File: src/rtl/alu_ctrl_pkg.sv
// Controller state encoding and arithmetic-unit phase enum.
// Shared by the sequential multiplier and divider datapaths.
package alu_ctrl_pkg;

    localparam logic [1:0] ST_IDLE = 2'b00;
    localparam logic [1:0] ST_EXEC = 2'b01;
    localparam logic [1:0] ST_DONE = 2'b10;

    typedef enum logic [1:0] {
        PH_PREP = 2'b00,
        PH_ITER = 2'b01,
        PH_FIX  = 2'b10,
        PH_HOLD = 2'b11
    } phase_e;

endpackage

File: src/rtl/divider_operation_div_step.sv
// One radix-2 restoring division iteration: shift in the next dividend bit,
// trial-subtract the divisor and keep the result only if it did not borrow.
module div_step #(
    parameter int WIDTH = 32
) (
    input  logic [WIDTH-1:0] pr_i,
    input  logic             bit_i,
    input  logic [WIDTH-1:0] dvs_i,
    output logic [WIDTH-1:0] pr_o,
    output logic             q_o
);

    logic [WIDTH:0]   shifted;
    logic [WIDTH+1:0] trial;

    // The partial remainder is always below the divisor, so whichever value
    // is kept fits back into WIDTH bits.
    always_comb begin
        shifted = {pr_i, bit_i};
        trial   = {1'b0, shifted} - {2'b00, dvs_i};
        q_o     = ~trial[WIDTH+1];
        pr_o    = q_o ? trial[WIDTH-1:0] : shifted[WIDTH-1:0];
    end

endmodule

File: src/rtl/divider_operation.sv
// Sequential signed/unsigned restoring divider, one quotient bit per clock,
// sequenced by the shared IDLE/EXEC/DONE controller state bus.
module divider_operation
    import alu_ctrl_pkg::*;
#(
    parameter int WIDTH = 32
) (
    input  logic             clk,
    input  logic             reset_n,
    input  logic [1:0]       state,
    input  logic             signed_op,
    input  logic [WIDTH-1:0] dividend,
    input  logic [WIDTH-1:0] divisor,
    output logic [WIDTH-1:0] Q,
    output logic [WIDTH-1:0] R,
    output logic             op_done,
    output logic             div_by_zero,
    output logic             overflow
);

    localparam int CW = $clog2(WIDTH);
    localparam logic [WIDTH-1:0] MOST_NEG = {1'b1, {(WIDTH-1){1'b0}}};

    phase_e           phase_q, phase_d;
    logic [CW-1:0]    cnt_q, cnt_d;
    logic             loaded_q, loaded_d;
    logic             sgn_q, sgn_d;
    logic [WIDTH-1:0] dvd_q, dvd_d;
    logic [WIDTH-1:0] dvs_q, dvs_d;
    logic [WIDTH-1:0] pr_q, pr_d;
    logic             q_neg_q, q_neg_d;
    logic             r_neg_q, r_neg_d;
    logic [WIDTH-1:0] q_q, q_d;
    logic [WIDTH-1:0] r_q, r_d;
    logic             done_q, done_d;
    logic             dbz_q, dbz_d;
    logic             ovf_q, ovf_d;

    logic             load_en, exec_en, zero_div, ovf_case;
    logic [WIDTH-1:0] step_pr;
    logic             step_q;

    assign load_en  = (state == ST_IDLE) || (state == ST_DONE);
    assign exec_en  = (state == ST_EXEC) && loaded_q;
    assign zero_div = (dvs_q == '0);
    assign ovf_case = sgn_q && (dvd_q == MOST_NEG) && (dvs_q == '1);

    div_step #(.WIDTH(WIDTH)) u_step (
        .pr_i  (pr_q),
        .bit_i (dvd_q[WIDTH-1]),
        .dvs_i (dvs_q),
        .pr_o  (step_pr),
        .q_o   (step_q)
    );

    // NOTE: every always_comb output gets a default first; a path that
    // leaves one unassigned would infer a latch.
    always_comb begin
        phase_d = phase_q;
        if (load_en) begin
            phase_d = PH_PREP;
        end else if (exec_en) begin
            case (phase_q)
                PH_PREP: phase_d = (zero_div || ovf_case) ? PH_HOLD : PH_ITER;
                PH_ITER: if (cnt_q == CW'(WIDTH-1)) phase_d = PH_FIX;
                PH_FIX:  phase_d = PH_HOLD;
                default: phase_d = PH_HOLD;
            endcase
        end
    end

    always_comb begin
        cnt_d    = cnt_q;
        loaded_d = loaded_q;
        sgn_d    = sgn_q;
        dvd_d    = dvd_q;
        dvs_d    = dvs_q;
        pr_d     = pr_q;
        q_neg_d  = q_neg_q;
        r_neg_d  = r_neg_q;
        q_d      = q_q;
        r_d      = r_q;
        done_d   = done_q;
        dbz_d    = dbz_q;
        ovf_d    = ovf_q;
        if (load_en) begin
            dvd_d    = dividend;
            dvs_d    = divisor;
            sgn_d    = signed_op;
            loaded_d = 1'b1;
            q_d      = '0;
            r_d      = '0;
            done_d   = 1'b0;
            dbz_d    = 1'b0;
            ovf_d    = 1'b0;
        end else if (exec_en) begin
            case (phase_q)
                PH_PREP: begin
                    q_neg_d = sgn_q && (dvd_q[WIDTH-1] ^ dvs_q[WIDTH-1]);
                    r_neg_d = sgn_q && dvd_q[WIDTH-1];
                    dvd_d   = (sgn_q && dvd_q[WIDTH-1]) ? -dvd_q : dvd_q;
                    dvs_d   = (sgn_q && dvs_q[WIDTH-1]) ? -dvs_q : dvs_q;
                    pr_d    = '0;
                    cnt_d   = '0;
                    if (zero_div) begin
                        q_d    = '1;
                        r_d    = dvd_q;
                        dbz_d  = 1'b1;
                        done_d = 1'b1;
                    end else if (ovf_case) begin
                        q_d    = MOST_NEG;
                        r_d    = '0;
                        ovf_d  = 1'b1;
                        done_d = 1'b1;
                    end
                end
                PH_ITER: begin
                    pr_d  = step_pr;
                    dvd_d = {dvd_q[WIDTH-2:0], step_q};
                    cnt_d = cnt_q + CW'(1);
                end
                PH_FIX: begin
                    q_d    = q_neg_q ? -dvd_q : dvd_q;
                    r_d    = r_neg_q ? -pr_q : pr_q;
                    done_d = 1'b1;
                end
                default: ;
            endcase
        end
    end

    // NOTE: sequential state uses non-blocking assignments so every flop
    // samples pre-edge values regardless of process evaluation order.
    always_ff @(posedge clk or negedge reset_n) begin
        if (!reset_n) begin
            phase_q  <= PH_PREP;
            cnt_q    <= '0;
            loaded_q <= 1'b0;
            sgn_q    <= 1'b0;
            dvd_q    <= '0;
            dvs_q    <= '0;
            pr_q     <= '0;
            q_neg_q  <= 1'b0;
            r_neg_q  <= 1'b0;
            q_q      <= '0;
            r_q      <= '0;
            done_q   <= 1'b0;
            dbz_q    <= 1'b0;
            ovf_q    <= 1'b0;
        end else begin
            phase_q  <= phase_d;
            cnt_q    <= cnt_d;
            loaded_q <= loaded_d;
            sgn_q    <= sgn_d;
            dvd_q    <= dvd_d;
            dvs_q    <= dvs_d;
            pr_q     <= pr_d;
            q_neg_q  <= q_neg_d;
            r_neg_q  <= r_neg_d;
            q_q      <= q_d;
            r_q      <= r_d;
            done_q   <= done_d;
            dbz_q    <= dbz_d;
            ovf_q    <= ovf_d;
        end
    end

    assign Q           = q_q;
    assign R           = r_q;
    assign op_done     = done_q;
    assign div_by_zero = dbz_q;
    assign overflow    = ovf_q;

endmodule

File: config.mk
export PLATFORM = ihp-sg13g2
export DESIGN_NAME = divider_operation
export DESIGN_NICKNAME = d
export VERILOG_FILES = /design/src/rtl/alu_ctrl_pkg.sv /design/src/rtl/divider_operation_div_step.sv /design/src/rtl/divider_operation.sv
export SDC_FILE = /design/constraint.sdc
export NUM_CORES = 1
export LEC_CHECK = 0
export ABC_AREA = 1
export BUFFER_PORTS_ARGS = -buffer_cell sg13g2_buf_2
export CAP_MARGIN = 20
export CORE_MARGIN = 17
export CORE_UTILIZATION = 27
export CTS_CLUSTER_SIZE = 6
export DETAILED_ROUTE_END_ITERATION = 8
export PLACE_DENSITY_LB_ADDON = 0.3
export SLEW_MARGIN = 20
export SYNTH_ARGS = -nofsm -noshare
export SYNTH_HDL_FRONTEND = slang
export SYNTH_SLANG_ARGS = --single-unit
export TNS_END_PERCENT = 10
File: constraint.sdc
create_clock -name clk -period 8.64 [get_ports clk]
set_clock_uncertainty 0.2 [all_clocks]
set_input_delay 0.432 -clock clk [delete_from_list [all_inputs] [get_ports clk]]
set_output_delay 0.432 -clock clk [all_outputs]
set_load 0.01 [all_outputs]
==> results by group, run 1 <==
Logic synthesis
  • Syn avg cell area: 13.5 µm²
  • Main area contributors after synthesis: dfrbpq_1 (41%), nand2_1 (10%), o21ai_1 (8.0%)
  • Cell variety after synth: 32
  • Yosys warns: 1
  • Most used DFF post-synth: dfrbpq_1
  • Cell with the most instances after synthesis: nand2_1
  • Mapped Area: 20,800 µm²
  • Leading area contributor after synthesis: dfrbpq_1
  • Post-synth top cells: nand2_1 (285), o21ai_1 (183), dfrbpq_1 (174)
  • Syn_nets: 1,606
  • Synth Register Bits: 174
  • Gate Count Post-Synth: 1,537
  • Area fraction of the dominant cell type after synthesis: 0.410
  • Register area share after synthesis: 0.410

STA
  • Fin Setup TNS: 0 ns
  • Unrepaired setup endpoints after global routing: false
  • Rel. slew slack: 0.796
  • # setup viols final: 0
  • Hold Slack: 0.0519 ns
  • Slew Viols, Final: 0
  • Fmax: 231 MHz
  • Max-fanout violation count: 1
  • Tcrit/Tclk final: 0.501
  • Final Hold Viols: 0
  • Worst-Margin Slew: 0.511 ns
  • Fin crit period: 4.33 ns

Worst setup path
  • Reg-to-reg endpoint: Q[20]$_DFFE_PN0P_
  • Worst path slowest cell: dfrbpq_1
  • Path depth of the worst reg2reg path: 42
  • Critical path required time: just under 9 ns
  • RR Startpoint: dvd_q[0]$_DFFE_PN0P_
  • Most frequent CP cell: nor2_2
  • Critical path's largest stage delay: 0.23 ns
  • CP Max Fanout: 8
  • R2r setup slk: 4.31 ns
  • Crit. End Element: flop
  • Critical Path AT: 4.40 ns
  • Crit Path Class: flop to flop
  • CP startpoint kind: flop

Power
  • VDD IR max: ~5500 µV
  • Overall power: 2.82 mW
  • Static Leak: 3330 nW
  • Cell Pwr Density: 121 nW/µm²

Clocking
  • Post-CTS Hold Buffers: 0
  • CTS max path bufs: 3
  • Clock Sinks: 174
  • Worst-Skew Late Latency: 0.39 ns
  • CTS tree: done
  • Root buffer cell: buf_8
  • H-tree depth: 5
  • CTS Buf Count: 49
  • Worst-path clk slew: 0.03 ns
  • # resized after CTS: 0
  • Post-CTS setup buffers: 0

Floorplanning
  • Die W: 311 µm
  • Rows: between 70 and 80
  • Core area: 75,400 µm²
  • Die height: approximately 310 µm
  • Die Area: 97,000 µm²
  • # Taps: 0
  • Starting Density: 0.276
  • Io pins: 136

Min path
  • HP Class: input port to asynchronous set/reset pin

Route
  • Vias per cell: 6.30
  • # DRC: 0
  • Routed wire length: roughly 53 mm
  • First DRT Iteration DRCs: 531
  • DR WL/cell: 30.4 µm
  • DR vias: around 11k
  • ANT nets after route: 0
  • First-pass detailed-route iteration total: 4

Final layout
  • Utilization after layout: 0.310
  • Area growth from synthesis to layout: 12.4%
  • Nets: ~1.8k
  • Antenna Cells: 0
  • Non-Filler Instances: approximately 1.8k
  • Share of cells above drive strength 1: 0.151

Placed design
  • Buffers on Ports: 135
  • Inst Count DP: 1,688
  • Placer Congestion: approximately 0.5
  • DP HPWL: 42.9 mm

GRT
  • Largest net degree at the start of global routing: 17
  • Number of global-route vias before repair: around 11k
  • First-pass GRT wire length: 79.6 mm
  • GRT Total Usage: 0.0706
  • Initial antenna violation count: 0
  • Global route overflow: 0

Run status
  • Failing checks: fanout limit
  • Status: finished, violations left

Run
  • Max-Cap Viols: 0
[metrics by stage]
| step | setup WS, ns | area [µm²] |
|---|---|---|
| after floorplan | 5.26 | 20800 |
| after global placement | 4.50 | 21800 |
| after detailed placement | 4.36 | 21800 |
| after CTS | 4.39 | 23400 |
| after global routing | 3.93 | 23400 |
| final | 4.31 | 23400 |
[critical path: cells and delay by family (launching register included)]
family,cells,cell delay [ns]
AND/OR/NAND/NOR,33,2.88
buffers and inverters,8,0.78
flip-flops,1,0.23
AO/OA/AOI/OAI,1,0.14
[kinds of logic (layout without fill, tap and decap cells)]
family | Yosys count | count (layout) | share of synthesized area
multiplexers | 1 | 1 | 0.000873
flip-flops | 174 | 174 | 0.410
buffers and inverters | 264 | 479 | 0.0980
XOR/XNOR | 73 | 73 | 0.0510
AND/OR/NAND/NOR | 572 | 572 | 0.226
AO/OA/AOI/OAI | 453 | 453 | 0.214
[how the worst max path moves through the flow]
stage	from	endpoint	slack, ns	cells after the start
2_1_floorplan	dvd_q[0]$_DFFE_PN0P_	Q[25]$_DFFE_PN0P_	5.26	43
3_3_place_gp	dvd_q[0]$_DFFE_PN0P_	Q[23]$_DFFE_PN0P_	4.50	42
3_5_place_dp	dvd_q[0]$_DFFE_PN0P_	Q[2]$_DFFE_PN0P_	4.36	42
4_1_cts	dvd_q[0]$_DFFE_PN0P_	Q[20]$_DFFE_PN0P_	4.39	42
5_1_grt	dvs_q[0]$_DFFE_PN0P_	Q[2]$_DFFE_PN0P_	3.93	45
6_report	dvd_q[0]$_DFFE_PN0P_	Q[20]$_DFFE_PN0P_	4.31	42
[sequential cells by signal, indices dropped and copies added, names as in the netlist]
name         cells
Q               32
R               32
cnt_q            5
div_by_zero      1
dvd_q           32
dvs_q           32
loaded_q         1
op_done          1
overflow         1
phase_q          2
pr_q            32
q_neg_q          1
r_neg_q          1
sgn_q            1
[where the power goes]
part           switching [mW]  internal, mW
combinational           0.437         0.225
sequential             0.0835          1.22
clock                   0.289         0.555
[layout make-up]
type | instances | area, µm²
repair buffers | 265 | 2180
inverters | 151 | 867
clock buffers | 49 | 1500
clock inverters | 14 | 76.2
flip-flops and latches | 174 | 8520
multi-input cells | 1099 | 10200
fillers | 5212 | 52000
[cells in the final DEF (no fill, tap or decap)]
master           n
a21o_1          36
a21oi_1        157
a21oi_2          2
a221oi_1        15
a22oi_1         60
and2_1           2
buf_1          129
buf_16          16
buf_2          135
buf_8           33
dfrbpq_1       174
dlygate4sd3_1    1
inv_1          152
inv_2           11
inv_8            2
mux2_1           1
nand2_1        285
nand2_2         21
nand2b_1        23
nand2b_2         4
nand3_1         74
nand3b_1         4
nand4_1          8
nor2_1          86
nor2_2          36
nor2b_1         18
nor3_1           4
nor3_2           4
nor4_1           3
o21ai_1        183
xnor2_1         63
xor2_1          10
[per-layer routing]
| layer | part of all wire | global-route usage | wire length, µm |
|---|---|---|---|
| Metal2 | 0.52 | 0.172 | 27500 |
| Metal3 | 0.45 | 0.115 | 24100 |
| Metal4 | 0.031 | 0.00105 | 1650 |
| Metal5 | 0.00053 | 0 | 28 |
Power figures use the tool's default switching activity.
==> run 2: changes to the inputs <==
Clock period 8.64 ns to 3.65 ns, I/O delays scaled along.
==> results by group, run 2 (same netlist as run 1, synthesis figures left out) <==
Run status
  • Status: finished, violations left (unchanged)
  • Failing checks: fanout limit, setup timing (was fanout limit)

Floorplanning
  • Rows: 72 (unchanged)
  • Io pins: 136 (unchanged)
  • # Taps: 0 (unchanged)
  • Die W: 311 µm (unchanged)
  • Die height: 311 µm (unchanged)
  • Core area: 75,400 µm² (unchanged)
  • Starting Density: 0.276 (unchanged)
  • Die Area: 97,000 µm² (unchanged)

Placed design
  • Buffers on Ports: 135 (unchanged)
  • Placer Congestion: 0.499 (was 0.492)
  • DP HPWL: 43.7 mm (was 42.9 mm)

Worst setup path
  • Worst path slowest cell: dfrbpq_2 (was dfrbpq_1)
  • Most frequent CP cell: nor2_2 (unchanged)
  • Critical path's largest stage delay: 0.18 ns (was 0.23 ns)
  • R2r setup slk: -0.13 ns (was 4.31 ns)
  • Critical Path AT: 3.83 ns (was 4.40 ns)
  • Critical path required time: 3.70 ns (was 8.70 ns)
  • Path depth of the worst reg2reg path: 42 (unchanged)
  • Crit Path Class: flop to flop (unchanged)
  • Crit. End Element: flop (unchanged)
  • Reg-to-reg endpoint: Q[2]$_DFFE_PN0P_ (was Q[20]$_DFFE_PN0P_)
  • CP Max Fanout: 7 (was 8)
  • Setup crit start: dvd_q[0]$_DFFE_PN0P_ (unchanged)
  • RR Startpoint: dvd_q[0]$_DFFE_PN0P_ (unchanged)
  • Worst Setup EP: Q[2]$_DFFE_PN0P_ (was Q[20]$_DFFE_PN0P_)
  • CP startpoint kind: flop (unchanged)

Final layout
  • Commonest non-fill, non-tap cell in the layout: nand2_1 (unchanged)
  • Area growth from synthesis to layout: 22.8% (was 12.4%)
  • Share of cells above drive strength 1: 0.170 (was 0.151)
  • Antenna Cells: 0 (unchanged)
  • Nets: 1,968 (was 1,809)
  • Filler cells: 5,062 (was 5,212)
  • Most frequent cells in the layout: nand2_1 (272), buf_1 (185), o21ai_1 (183) (was nand2_1 (285), o21ai_1 (183), dfrbpq_1 (174))

Route
  • First DRT Iteration DRCs: 673 (was 531)
  • DR WL/cell: 28.8 µm (was 30.4 µm)
  • # DRC: 0 (unchanged)
  • Vias per cell: 6.08 (was 6.30)
  • DR vias: 11.6k (was 11.0k)
  • ANT nets after route: 0 (unchanged)
  • Routed wire length: 55.0 mm (was 53.3 mm)
  • First-pass detailed-route iteration total: 5 (was 4)

STA
  • Final WS setup: -0.126 ns (was 4.31 ns)
  • Unrepaired setup endpoints after global routing: true (was false)
  • Fin crit period: 3.78 ns (was 4.33 ns)
  • Worst-Margin Slew: 0.402 ns (was 0.511 ns)
  • Tcrit/Tclk final: 1.03 (was 0.501)
  • Fin Setup TNS: -4.94 ns (was 0 ns)
  • # setup viols final: 62 (was 0)
  • Slew Viols, Final: 0 (unchanged)
  • Max-fanout violation count: 1 (unchanged)
  • Fmax: 265 MHz (was 231 MHz)
  • Final Hold Viols: 0 (unchanged)
  • Rel. slew slack: 0.840 (was 0.796)

Power
  • Overall power: 6.84 mW (was 2.82 mW)
  • Static Leak: 3240 nW (was 3330 nW)
  • VDD IR max: 24,600 µV (was 5550 µV)
  • Cell Pwr Density: 268 nW/µm² (was 121 nW/µm²)

GRT
  • First-pass GRT wire length: 82.9 mm (was 79.6 mm)
  • GRT Total Usage: 0.0730 (was 0.0706)
  • Global route overflow: 0 (unchanged)
  • Initial antenna violation count: 0 (unchanged)
  • Number of global-route vias before repair: 11.9k (was 11.2k)
  • Largest net degree at the start of global routing: 17 (unchanged)

Clocking
  • Root buffer cell: buf_8 (unchanged)
  • CTS Buf Count: 49 (unchanged)
  • CTS max path bufs: 3 (unchanged)
  • Worst-path clk slew: 0.03 ns (about the same)
  • Worst-Skew Late Latency: 0.38 ns (was 0.39 ns)
  • Clock Sinks: 174 (unchanged)
  • H-tree depth: 5 (unchanged)
  • CTS tree: done (unchanged)

Min path
  • HP Class: input port to flop (was input port to asynchronous set/reset pin)

Run
  • Max-Cap Viols: 0 (unchanged)
## run 2: final cells by class
cell class,count,area (µm²),area share
flip-flops and latches,174,8530,0.334
inverters,151,875,0.0343
clock inverters,14,76.2,0.00299
multi-input cells,1099,10300,0.404
repair buffers,424,4230,0.166
clock buffers,49,1500,0.0589
## run 2: how the worst min path moves through the flow
stage	slack, ns	startpoint	depth (start not counted)	end
2_1_floorplan	0.06	loaded_q$_DFFE_PN0P_	2	loaded_q$_DFFE_PN0P_
3_3_place_gp	0.07	loaded_q$_DFFE_PN0P_	2	loaded_q$_DFFE_PN0P_
3_5_place_dp	0.08	loaded_q$_DFFE_PN0P_	2	loaded_q$_DFFE_PN0P_
4_1_cts	0.09	loaded_q$_DFFE_PN0P_	2	loaded_q$_DFFE_PN0P_
5_1_grt	0.04	dividend[31]	5	dvd_q[31]$_DFFE_PN0P_
6_report	0.05	dividend[31]	5	dvd_q[31]$_DFFE_PN0P_
## run 2: metal layers
layer / vias up / global-route usage / wire length [µm]
Metal1: 5984 / - / -
Metal5: - / 0 / 20
Metal3: 278 / 0.117 / 24200
Metal4: 4 / 0.00126 / 2040
Metal2: 5354 / 0.180 / 28700
## run 2: timing repair
| action | in CTS | in global routing |
|---|---|---|
| endpoints found under the hold margin | 78 | 0 |
| setup buffers | 33 | 25 |
| hold buffers | 70 | 0 |
| pin swaps | 5 | 25 |
| setup endpoints to repair | 46 | 101 |
| resized for setup | 2 | 59 |
## run 2: power by group
group          internal (mW)  total [mW]  switching [mW]
Clock                   1.31        1.99           0.678
Combinational          0.669        1.76            1.09
Sequential              2.90        3.08           0.186
Total                   4.88        6.84            1.95
## run 2: critical path: cells and delay by family (launching register included)
family          cells  cell delay [ns]
compound gates      1             0.10
buf+inv             8             0.51
flops               1             0.18
simple gates       33             2.65
## run 2: through the flow
step / util / cells / area, µm² / setup WS, ns / hold slack [ns]
2_1_floorplan: - / 1537 / 20800 / 0.269 / 0.0605
3_3_place_gp: 0.294 / 1729 / 22200 / 0.0374 / 0.0737
3_5_place_dp: 0.294 / 1729 / 22200 / -0.0657 / 0.0831
4_1_cts: 0.334 / 1895 / 25200 / 0.000844 / 0.0913
5_1_grt: 0.339 / 1911 / 25500 / -0.378 / 0.0408
6_report: 0.339 / 1911 / 25500 / -0.126 / 0.0494
